[src/rtl/lap_record_reader.sv]
`default_nettype none
// +----------------------------------------------------------------------------+
// | lap_record_reader : DEPTH-slot lap ring buffer with prev/next recall        |
// | Optional: LAP_OVERWRITE_EN (record while full replaces the oldest lap)      |
// | Rev 1.0                                                                     |
// +----------------------------------------------------------------------------+
module lap_record_reader #(
  parameter int DEPTH  = 8,
  parameter int ADDR_W = 3
) (
  input  logic              clk_core,
  input  logic              rst,
  input  logic              record,
  input  logic [5:0]        min_i,
  input  logic [5:0]        sec_i,
  input  logic [6:0]        ms_10_i,
  input  logic              clear,
  input  logic              prev,
  input  logic              next,
  output logic [5:0]        min_o,
  output logic [5:0]        sec_o,
  output logic [6:0]        ms_10_o,
  output logic [ADDR_W-1:0] lap_idx_o,
  output logic [ADDR_W:0]   lap_count_o,
  output logic              valid_o,
  output logic              full_o
);

  localparam int               C_ENTRY_W = 19;
  localparam logic [ADDR_W:0]  C_FULL    = (ADDR_W+1)'(DEPTH);
  localparam logic [ADDR_W-1:0] C_LAST   = ADDR_W'(DEPTH - 1);

  logic [C_ENTRY_W-1:0] mem_q [DEPTH];
  logic [C_ENTRY_W-1:0] data_q;
  logic [ADDR_W-1:0]    wr_ptr_q, wr_ptr_d;
  logic [ADDR_W-1:0]    rd_base_q, rd_base_d;
  logic [ADDR_W-1:0]    cur_q, cur_d;
  logic [ADDR_W:0]      cnt_q, cnt_d;
  logic                 prev_q, next_q;
  logic                 valid_q, full_q;

  logic                 w_step_prev, w_step_next, w_full, w_wr_en;
  logic [ADDR_W-1:0]    w_last, w_rd_addr;

  assign w_step_prev = prev & ~prev_q;
  assign w_step_next = next & ~next_q;
  assign w_full      = (cnt_q == C_FULL);
  // Low bits of cnt minus one wraps DEPTH to DEPTH-1 for free
  assign w_last      = cnt_q[ADDR_W-1:0] - 1'b1;
  assign w_rd_addr   = rd_base_q + cur_q;

  always_comb begin
    wr_ptr_d  = wr_ptr_q;
    rd_base_d = rd_base_q;
    cur_d     = cur_q;
    cnt_d     = cnt_q;
    w_wr_en   = 1'b0;
    if (clear) begin
      wr_ptr_d  = '0;
      rd_base_d = '0;
      cur_d     = '0;
      cnt_d     = '0;
    end else if (record) begin
      if (!w_full) begin
        w_wr_en  = 1'b1;
        wr_ptr_d = wr_ptr_q + 1'b1;
        cnt_d    = cnt_q + 1'b1;
        cur_d    = cnt_q[ADDR_W-1:0];
      end else begin
`ifdef LAP_OVERWRITE_EN
        w_wr_en   = 1'b1;
        wr_ptr_d  = wr_ptr_q + 1'b1;
        rd_base_d = rd_base_q + 1'b1;
        cur_d     = C_LAST;
`endif
      end
    end else if (cnt_q != '0 && w_step_prev && !w_step_next) begin
      cur_d = (cur_q == '0) ? w_last : cur_q - 1'b1;
    end else if (cnt_q != '0 && w_step_next && !w_step_prev) begin
      cur_d = (cur_q == w_last) ? '0 : cur_q + 1'b1;
    end
  end

  always_ff @(posedge clk_core or negedge rst) begin
    if (!rst) begin
      for (int i = 0; i < DEPTH; i++) mem_q[i] <= '0;
      data_q    <= '0;
      wr_ptr_q  <= '0;
      rd_base_q <= '0;
      cur_q     <= '0;
      cnt_q     <= '0;
      prev_q    <= 1'b0;
      next_q    <= 1'b0;
      valid_q   <= 1'b0;
      full_q    <= 1'b0;
    end else begin
      if (w_wr_en) mem_q[wr_ptr_q] <= {min_i, sec_i, ms_10_i};
      data_q    <= (cnt_q == '0) ? '0 : mem_q[w_rd_addr];
      wr_ptr_q  <= wr_ptr_d;
      rd_base_q <= rd_base_d;
      cur_q     <= cur_d;
      cnt_q     <= cnt_d;
      prev_q    <= prev;
      next_q    <= next;
      valid_q   <= (cnt_d != '0);
      full_q    <= (cnt_d == C_FULL);
    end
  end

  assign min_o       = data_q[18:13];
  assign sec_o       = data_q[12:7];
  assign ms_10_o     = data_q[6:0];
  assign lap_idx_o   = cur_q;
  assign lap_count_o = cnt_q;
  assign valid_o     = valid_q;
  assign full_o      = full_q;

endmodule
`default_nettype wire

[config.mk]
export PLATFORM = asap7
export DESIGN_NAME = lap_record_reader
export DESIGN_NICKNAME = d
export VERILOG_FILES = /design/src/rtl/lap_record_reader.sv
export SDC_FILE = /design/constraint.sdc
export NUM_CORES = 1
export LEC_CHECK = 0
export ABC_AREA = 1
export BUFFER_PORTS_ARGS = -buffer_cell BUFx4_ASAP7_75t_R
export CAP_MARGIN = 15
export CELL_PAD_IN_SITES_DETAIL_PLACEMENT = 1
export CELL_PAD_IN_SITES_GLOBAL_PLACEMENT = 1
export CORE_ASPECT_RATIO = 1.25
export CORE_MARGIN = 1
export CORE_UTILIZATION = 45
export CORNER = TC
export CTS_BUF_LIST = BUFx16f_ASAP7_75t_R
export CTS_CLUSTER_DIAMETER = 50
export DETAILED_ROUTE_END_ITERATION = 7
export PLACE_DENSITY = 0.81
export SLEW_MARGIN = 0
export SYNTH_ARGS = -nofsm -noshare
export SYNTH_HDL_FRONTEND = slang
export SYNTH_SLANG_ARGS = --single-unit
[constraint.sdc]
# times in ps, capacitances in fF
create_clock -name clk_core -period 285 [get_ports clk_core]
set_input_delay 14.25 -clock clk_core [delete_from_list [all_inputs] [get_ports clk_core]]
set_output_delay 14.25 -clock clk_core [all_outputs]
set_load 1 [all_outputs]
==> results of run 1 <==
## power by group
group | total, mW | internal [mW] | switching [mW]
Clock | 0.772 | 0.431 | 0.340
Combinational | 0.591 | 0.256 | 0.335
Sequential | 0.811 | 0.744 | 0.0667
Total | 2.17 | 1.43 | 0.742
## synthesized netlist by cell type
cell type / number
XNOR2x2: 2
OAI21x1: 203
INVx1: 162
AND2x2: 6
NAND3x1: 5
AND3x1: 4
AO21x1: 253
NOR2x1: 17
NAND2x2: 10
BUFx2: 65
BUFx3: 7
BUFx4f: 4
DFFASRHQNx1: 185
NAND2x1: 69
XOR2x2: 4
NOR2x2: 2
AOI21x1: 29
INVx3: 2
OR3x1: 60
OA21x2: 1
INVx2: 2
TIEHIx1: 1
BUFx6f: 4
## sequential cells by signal, indices dropped and copies added, names as in the netlist
| register | cells |
|---|---|
| full_o | 1 |
| lap_idx_o | 3 |
| lap_count_o | 4 |
| mem_q | 152 |
| wr_ptr_q | 3 |
| data_q | 19 |
| valid_o | 1 |
| next_q | 1 |
| prev_q | 1 |
## worst min path at each step
stage                     start                     to  slack, ps  depth (start not counted)
after floorplan             rst    data_q[0]$_DFF_PN0_         -7                          0
after global placement     prev       prev_q$_DFF_PN0_         28                          1
after global routing        rst  mem_q[96]$_DFFE_PN0P_          8                          4
after detailed placement   prev       prev_q$_DFF_PN0_         28                          1
after CTS                   rst  mem_q[96]$_DFFE_PN0P_          4                          4
final                       rst  mem_q[96]$_DFFE_PN0P_          7                          4
## logic make-up (layout without fill, tap and decap cells)
logic type	Yosys count	after routing	synth area share
AO/OA/AOI/OAI	486	486	0.3278
XOR/XNOR	6	6	0.006399
buffers and inverters	246	333	0.09143
flip-flops	185	185	0.4664
other	1	185	0.0002909
AND/OR/NAND/NOR	173	173	0.1077
## repair_timing
item / in CTS / in global routing
endpoints found under the setup margin: 54 / 133
hold endpoints to repair: 68 / 0
pin swaps: 1 / 16
hold buffers: 12 / 0
setup buffers: 3 / 3
cloned: 0 / 1
gates resized for setup: 3 / 17
## per-layer routing
metal / track usage / part of all wire
M2: 0.2413 / 0.33
M3: 0.2613 / 0.57
M4: 0.02074 / 0.092
M5: 0.01821 / 0.011
M6: 0 / 0.00080
M7: 0 / 0
## metrics by stage
step / util / cell area, um^2 / power, mW / setup TNS [ps] / instances
3_5_place_dp: 0.5135 / 169.6 / 1.402 / -12.99 / 1467
2_1_floorplan: - / 159.1 / 1.276 / -2735 / 1281
5_1_grt: 0.5409 / 178.6 / 2.236 / -267.7 / 1518
4_1_cts: 0.5383 / 177.8 / 2.173 / 0 / 1514
6_report: 0.5409 / 178.6 / 2.173 / 0 / 1518
3_3_place_gp: 0.5135 / 169.6 / 1.391 / 0 / 1467
## area by class of cell
| cell class | instances | share of cell area |
|---|---|---|
| well taps | 150 | 0.02449 |
| tie cells | 185 | 0.04530 |
| multi-input cells | 665 | 0.3720 |
| clock inverters | 15 | 0.008244 |
| repair buffers | 135 | 0.08529 |
| clock buffers | 17 | 0.03053 |
| flip-flops and latches | 185 | 0.3926 |
| inverters | 166 | 0.04154 |
## worst min-delay path: stages
cell and delay (ps):
BUFx2 13, BUFx2 16, BUFx2 16, BUFx5 30
==> results.md, run 1 <==
- Tmin final: 284.0 ps
- Clock Tree Root: BUFx16f
- Initial DRC count: 165
- Slew HR: 0.2657
- #FFs+latches synth: 185
- Number of global-route vias before repair: 10,497
- Critical Path Start: lap_count_o[0]$_DFF_PN0_
- Synth top area share: 0.4664
- First-pass GRT wire length: 5.829 mm
- RD Place Congestion: 0.5679
- Synthesized instance count: 1,097
- Arr. time, crit path: 325 ps
- Hold Path Class: input pin to asynchronous set/reset pin
- Via density: 7.253
- Port Buffers: 52
- CP max FO: 38
- Yosys warnings: 1
- Die H: 22.44 um
- Multi-input gate area: 66.46 um^2
- Worst vdd ir: 0.006741 V
- Core Area: 330.2 um^2
- Worst-Skew Late Latency: 62 ps
- Fin Hold WS: 7.120 ps
- Ranking of synthesized cells by area: DFFASRHQNx1, OAI21x1, AO21x1
- Crit path max-delay cell type: DFFASRHQNx1
- DP Worst Slack: -1.923 ps
- Remaining global-route overflow: 0
- Worst setup endpoint: mem_q[147]$_DFFE_PN0P_
- Worst slew pin tran: 235.0 ps
- Worst endpoint required time: 326 ps
- Max-cap violations: 0
- Worst Setup Start Kind: register
- Unrepaired setup endpoints after global routing: yes
- Period utilization: 0.9964
- F_max: 3521 MHz
- Leakage Power: 134.4 nW
- Pin count of the biggest net entering global routing: 81
- Worst-case clock buffer depth: 2
- Crit path cell chain: NAND2x2 -> NOR2x2 -> NAND2x2 -> NAND2x2 -> NOR2x2 -> BUFx3 -> BUFx12f -> AO21x1 -> NAND2x1
- Via count: 11,010
- Syn_area_per_cell: 0.1371 um^2
- Area grow syn2layout: 18.79%
- Share of cells above drive strength 1: 0.1455
- Die width: 18.35 um
- Post-synth top area cell: DFFASRHQNx1
- Critical path's most frequent cell: NAND2x2
- DRT Wirelength: 3.765 mm
- Drc violations: 0
- Number of antenna-violating nets in the routed design: 0
- Crit-path leading delay family: simple AND/OR/NAND/NOR gates
- Max incr delay on CP: 67 ps
- Post-Route Skew: 6.642 ps
- FF/Latch Area: 70.13 um^2
- WL M2: 1.241 mm
- Nature of the critical path endpoint: register
- Total stage count of the critical path: 9
- Diode count: 0
- Clk pin slew, worst setup/hold paths: 14 ps
- Final setup fails: 0
- First drt pass iteration count: 3
- Fin. max-slew vios: 0
- Worst r2r src: lap_count_o[0]$_DFF_PN0_
- Routed wire per std cell: 2.480 um
- Worst flop-to-flop path endpoint: mem_q[147]$_DFFE_PN0P_
- I/O pin count: 53
- Fill cells: 2,277
- Highest-count cells in the layout ignoring fill and taps: AO21x1, OAI21x1, DFFASRHQNx1, TIEHIx1, INVx1
- TritonCTS Sinks: 185
- DR WL M4: 347 um
- Status: finished, final reports clean
- Overall Global Routing Usage: 0.1124
- Commonest non-fill, non-tap cell in the layout: AO21x1
- P per Cell Area: 12,160 nW/um^2
- Num CTS Buffers: 17
- WL M3: 2.129 mm
- DIE AREA: 411.7 um^2
- Site Rows: 75
- Worst reg-to-reg path cell count: 9
- Synthesized area: 150.4 um^2
- H-tree levels: 4
- TritonCTS clock tree: built
- Reg2Reg Setup Slack: 1 ps
- Detailed placement HPWL: 2.467 mm
- Setup WS post-layout: 1.022 ps
- CP Buf/Inv Count: 2
- Post-synthesis sequential area ratio: 0.4664
- Final hold violation count: 0
- Final net count: 1,380
- Setup Crit Path Kind: register to register
- Count of cell types in the netlist: 23
- Initial Utilization: 0.4554
No activity file was read; power rests on OpenSTA's default activity.
==> run 2: changes to the inputs <==
--- a/config.mk
+++ b/config.mk
@@ -6,7 +6,7 @@
 export NUM_CORES = 1
 export LEC_CHECK = 0
 export ABC_AREA = 1
-export BUFFER_PORTS_ARGS = -buffer_cell BUFx4_ASAP7_75t_R
+export BUFFER_PORTS_ARGS = -buffer_cell BUFx2_ASAP7_75t_R
 export CAP_MARGIN = 15
 export CELL_PAD_IN_SITES_DETAIL_PLACEMENT = 1
 export CELL_PAD_IN_SITES_GLOBAL_PLACEMENT = 1
==> results.md, run 2 (same netlist as run 1, synthesis figures left out) <==
- Diode count: 0 (unchanged)
- Critical path's most frequent cell: NAND2x2
- DRT Wirelength: 3.756 mm (-0.24%)
- Final net count: 1,378 (-0.14%)
- Top reg by flops: mem_q
- Reg2Reg Setup Slack: -5 ps (-6 ps)
- Tmin final: 290.3 ps (+6.324 ps)
- Detailed placement HPWL: 2.383 mm (-3.4%)
- F_max: 3445 MHz (-2.2%)
- Post-Route Setup TNS: -101.4 ps (-101.4 ps)
- Arr. time, crit path: 327 ps (+2 ps)
- Fin. max-slew vios: 0 (unchanged)
- Worst Setup Start Kind: register
- Worst flop-to-flop path endpoint: mem_q[128]$_DFFE_PN0P_
- Clock Tree Root: BUFx16f
- Final hold violation count: 0 (unchanged)
- GR Layer Usage M2: 0.2423 (+0.001084)
- Pin count of the biggest net entering global routing: 81 (unchanged)
- Status: finished with violations
- Port Buffers: 52 (unchanged)
- Worst vdd ir: 0.006481 V (-3.9%)
- Worst r2r src: lap_count_o[0]$_DFF_PN0_
- Setup WS post-layout: -5.301 ps (-6.324 ps)
- Worst reg-to-reg path cell count: 9 (unchanged)
- Highest-count cells in the layout ignoring fill and taps: AO21x1, OAI21x1, DFFASRHQNx1, TIEHIx1, INVx1
- TritonCTS Sinks: 185 (unchanged)
- TritonCTS clock tree: built
- Number of global-route vias before repair: 10,388 (-1.0%)
- CP max FO: 28 (-26%)
- Worst-case clock buffer depth: 2 (unchanged)
- Layer with the highest usage: M3
- Failing checks: negative setup slack
- Area grow syn2layout: 18.05%
- H-tree levels: 4 (unchanged)
- Drc violations: 0 (unchanged)
- Crit path max-delay cell type: DFFASRHQNx1
- Final setup fails: 43 (+43)
- Remaining global-route overflow: 0 (unchanged)
- Period utilization: 1.019 (+0.02219)
- Leakage Power: 131.8 nW (-2.0%)
- I/O pin count: 53 (unchanged)
- Setup Crit Path Kind: register to register
- Nature of the critical path endpoint: register
- Hold Crit Start: sec_i[5]
- First drt pass iteration count: 4 (+1)
- Unrepaired setup endpoints after global routing: yes
- Initial Utilization: 0.4554 (unchanged)
- Site Rows: 75 (unchanged)
- Clk pin slew, worst setup/hold paths: 14 ps (about the same)
- Die H: 22.44 um (unchanged)
- Max reg flops: 152 (unchanged)
- Post-Route Skew: 7.425 ps (+0.7823 ps)
- DIE AREA: 411.7 um^2 (unchanged)
- Dpl cell area: 167.6 um^2 (-1.2%)
- Fin area: 177.5 um^2 (-0.62%)
- Hold Path Depth: 3
- First-pass GRT wire length: 5.774 mm (-0.94%)
- Hold Path Class: input pin to register
- Core Area: 330.2 um^2 (unchanged)
- P per Cell Area: 12,260 nW/um^2 (+0.77%)
- Via count: 11,185 (+1.6%)
- Slew HR: 0.5385 (+0.2728)
- Max-cap violations: 0 (unchanged)
- Power Total: 2.176 mW (+0.14%)
- Num CTS Buffers: 17 (unchanged)
- Via density: 7.378 (+1.7%)
- Overall Global Routing Usage: 0.1112 (-0.001233)
- Commonest non-fill, non-tap cell in the layout: AO21x1
- Fill cells: 2,310 (+1.4%)
- RD Place Congestion: 0.5544 (-2.4%)
- Number of antenna-violating nets in the routed design: 0 (unchanged)
- Share of cells above drive strength 1: 0.1442 (-0.001251)
- Max incr delay on CP: 67 ps (about the same)
- Crit path cell chain: NAND2x2 -> NOR2x2 -> NAND2x2 -> NAND2x2 -> NOR2x2 -> NAND2x2 -> BUFx10 -> OAI21x1 -> OAI21x1
- Die width: 18.35 um (unchanged)
- FF/Latch Area: 70.13 um^2 (unchanged)
- Routing usage on M4: 0.01379 (-0.006944)
- Grt M3 use: 0.2574 (-0.003865)
- Worst slew pin tran: 147.7 ps (-87.30 ps)
- Worst-Skew Late Latency: 63 ps (+2 ps)
- WHS Endpoint: mem_q[50]$_DFFE_PN0P_
- Worst endpoint required time: 322 ps (-4 ps)
- Initial DRC count: 164 (-0.61%)
- Routed wire per std cell: 2.478 um (-0.11%)
- Multi-input gate area: 66.46 um^2 (unchanged)
## run 2: routing by layer
metal | vias to the layer above | routed length, um
M1 | 3937 | -
M2 | 6446 | 1236
M3 | 749 | 2092
M4 | 53 | 372
M5 | 0 | 55
M6 | 0 | 0
M7 | - | 0
## run 2: how the worst max path moves through the flow
stage	startpoint	endpoint	slack [ps]
6_report	lap_count_o[0]$_DFF_PN0_	mem_q[128]$_DFFE_PN0P_	-5
5_1_grt	lap_count_o[0]$_DFF_PN0_	mem_q[128]$_DFFE_PN0P_	-13
4_1_cts	lap_count_o[0]$_DFF_PN0_	mem_q[146]$_DFFE_PN0P_	-0.5
3_5_place_dp	lap_count_o[0]$_DFF_PN0_	mem_q[15]$_DFFE_PN0P_	-11
3_3_place_gp	lap_count_o[1]$_DFF_PN0_	mem_q[17]$_DFFE_PN0P_	-7
2_1_floorplan	lap_count_o[2]$_DFF_PN0_	mem_q[46]$_DFFE_PN0P_	-33
## run 2: repair_timing
action / CTS / global route
setup buffers: 5 / 1
hold endpoints to repair: 75 / 0
gates cloned: 0 / 1
setup endpoints to repair: 60 / 135
pin swaps: 3 / 2
hold buffers: 16 / 0
## run 2: worst max-delay path: cells and delay by family (launching register included)
| family | cells | cell delay, ps |
|---|---|---|
| compound gates | 2 | 30 |
| buf+inv | 1 | 36 |
| flops | 1 | 67 |
| simple gates | 6 | 113 |
## run 2: where the power goes
part	switching [mW]	internal (mW)
clock network	0.353	0.438
registers	0.0659	0.744
logic	0.333	0.242
total	0.751	1.42
## run 2: layout make-up
type / instances / share of cell area
Clock buffer: 17 / 0.03072
Clock inverter: 15 / 0.01068
Inverter: 166 / 0.04180
Multi-Input combinational cell: 665 / 0.3743
Sequential cell: 185 / 0.3950
Tap cell: 150 / 0.02464
Tie cell: 185 / 0.04558
Timing Repair Buffer: 133 / 0.07720
## run 2: per-stage QoR
stage | hold slack [ps] | utilization | setup slack (ps) | instances
detailed placement | 22.25 | 0.5075 | -10.71 | 1462
CTS | 0.6756 | 0.5359 | -0.4846 | 1515
global route | 3.185 | 0.5376 | -13.20 | 1516
global placement | 21.89 | 0.5075 | -7.229 | 1462
finish | 3.582 | 0.5376 | -5.301 | 1516
floorplan | -6.913 | - | -33.15 | 1281
==> run 3: changes to the inputs <==
--- a/config.mk
+++ b/config.mk
@@ -18,6 +18,7 @@
 export CTS_CLUSTER_DIAMETER = 50
 export DETAILED_ROUTE_END_ITERATION = 7
 export PLACE_DENSITY = 0.81
+export RECOVER_POWER = 100
 export SLEW_MARGIN = 0
 export SYNTH_ARGS = -nofsm -noshare
 export SYNTH_HDL_FRONTEND = slang
==> results.md, run 3 (same netlist as run 1, synthesis figures left out) <==
- I/O pin count: 53 (unchanged)
- Die width: 18.35 um (unchanged)
- Hold Path Class: input pin to register
- Number of global-route vias before repair: 10,388 (unchanged)
- Leakage Power: 131.1 nW (-0.53%)
- Num CTS Buffers: 17 (unchanged)
- Overall Global Routing Usage: 0.1112 (unchanged)
- Clock Tree Root: BUFx16f
- Post-Route Skew: 6.869 ps (-0.5560 ps)
- Detailed placement HPWL: 2.383 mm (unchanged)
- TritonCTS Sinks: 185 (unchanged)
- Hold Path Depth: 3 (unchanged)
- Setup Crit Path Kind: register to register
- RD Place Congestion: 0.5544 (unchanged)
- Share of cells above drive strength 1: 0.1442 (unchanged)
- CP max FO: 28 (unchanged)
- Unrepaired setup endpoints after global routing: yes
- Status: finished with violations
- Worst vdd ir: 0.006474 V (-0.11%)
- Via count: 11,161 (-0.21%)
- Fin. max-slew vios: 0 (unchanged)
- Die H: 22.44 um (unchanged)
- Nature of the critical path endpoint: register
- Max-cap violations: 0 (unchanged)
- Number of antenna-violating nets in the routed design: 0 (unchanged)
- Worst Setup Start Kind: register
- First drt pass iteration count: 4 (unchanged)
- Routed wire per std cell: 2.477 um (about the same)
- Initial DRC count: 165 (+0.61%)
- Clk pin slew, worst setup/hold paths: 14 ps (about the same)
- Failing checks: negative setup slack
- H-tree levels: 4 (unchanged)
- Area grow syn2layout: 17.80%
- First-pass GRT wire length: 5.774 mm (unchanged)
- Setup WS post-layout: -7.980 ps (-2.678 ps)
- Worst-Skew Late Latency: 62 ps (about the same)
- Remaining global-route overflow: 0 (unchanged)
- F_max: 3413 MHz (-0.91%)
- Initial Utilization: 0.4554 (unchanged)
- Pin count of the biggest net entering global routing: 81 (unchanged)
- Via density: 7.362 (-0.21%)
- WL M2: 1.227 mm (-0.73%)
- Core Area: 330.2 um^2 (unchanged)
- Period utilization: 1.028 (+0.009398)
- Fill cells: 2,312 (+0.087%)
- DRT Wirelength: 3.755 mm (about the same)
- WL M3: 2.097 mm (+0.24%)
- Drc violations: 0 (unchanged)
- Fin util: 0.5364 (-0.001148)
- Slew HR: 0.1499 (-0.3886)
- P per Cell Area: 12,280 nW/um^2 (+0.16%)
- Port Buffers: 52 (unchanged)
- Final setup fails: 39 (-9.3%)
- Commonest non-fill, non-tap cell in the layout: AO21x1
- Final hold violation count: 0 (unchanged)
- Diode count: 0 (unchanged)
- DR WL M4: 375 um (+0.81%)
- Worst reg-to-reg path cell count: 9 (unchanged)
- DIE AREA: 411.7 um^2 (unchanged)
- Worst slew pin tran: 272.0 ps (+124.4 ps)
- Worst-case clock buffer depth: 2 (unchanged)
- Top reg by flops: mem_q
- Worst endpoint required time: 322 ps (about the same)
- Site Rows: 75 (unchanged)
- TritonCTS clock tree: built
- DP Worst Slack: -10.71 ps (unchanged)
- Max reg flops: 152 (unchanged)
- Tmin final: 293.0 ps (+2.678 ps)
- Arr. time, crit path: 330 ps (+2 ps)
- Max Used Layer: M5
- Highest-count cells in the layout ignoring fill and taps: AO21x1, OAI21x1, DFFASRHQNx1, TIEHIx1, INVx1
- Final net count: 1,378 (unchanged)
[run 3: power by group]
group | leakage [nW] | internal, mW | switching [mW]
clock network | 10.5 | 0.438 | 0.353
registers | 30.4 | 0.744 | 0.0660
logic | 90.2 | 0.241 | 0.333
total | 131 | 1.42 | 0.752
[run 3: path summary, 6_finish.rpt]
path                                           from                      to  slack, ps
setup / recovery           lap_count_o[0]$_DFF_PN0_  mem_q[128]$_DFFE_PN0P_         -8
hold / removal                             sec_i[5]   mem_q[50]$_DFFE_PN0P_          4
setup reg to reg           lap_count_o[0]$_DFF_PN0_  mem_q[128]$_DFFE_PN0P_         -8
hold reg to reg               mem_q[11]$_DFFE_PN0P_   mem_q[11]$_DFFE_PN0P_         67
max in group asynchronous                       rst   mem_q[84]$_DFFE_PN0P_        148
min in group asynchronous                       rst  mem_q[119]$_DFFE_PN0P_         21
[run 3: per-layer routing]
layer | track usage | vias up
M1 | - | 3937
M2 | 0.2423 | 6444
M6 | 0 | 0
M5 | 0.02199 | 0
M7 | 0 | -
M4 | 0.01379 | 51
M3 | 0.2574 | 729
[run 3: layout make-up]
type,count,area (um^2),share of cell area
well taps,150,4.374,0.02469
repair buffers,133,13.33,0.07523
flip-flops and latches,185,70.13,0.3959
clock inverters,15,1.895,0.01070
multi-input cells,665,66.46,0.3751
clock buffers,17,5.453,0.03078
tie cells,185,8.092,0.04568
inverters,166,7.421,0.04189
[run 3: metrics by stage]
stage          cell area, um^2  power (mW)  TNS, ps  instances  hold WS [ps]
2_1_floorplan            159.1       1.276    -2735       1281        -6.913
3_3_place_gp             167.6       1.377   -114.6       1462         21.89
3_5_place_dp             167.6       1.388   -170.0       1462         22.25
4_1_cts                  177.0       2.178  -0.8497       1515        0.6756
5_1_grt                  177.1       2.238   -993.7       1516         3.185
6_report                 177.1       2.175   -140.3       1516         4.387
[run 3: repair_timing]
item                                    CTS  global route
endpoints found under the hold margin    75             0
endpoints found under the setup margin   60           135
hold buffers                             16             0
cloned                                    0             1
setup buffers                             5             1
pin swaps                                 3             2
[run 3: critical path, stage by stage, from the launching register on]
cell and delay, ps:
DFFASRHQNx1 67, NAND2x2 17, NOR2x2 16, NAND2x2 11, NAND2x2 17, NOR2x2 23, NAND2x2 29, BUFx10 35
OAI21x1 21, OAI21x1 11
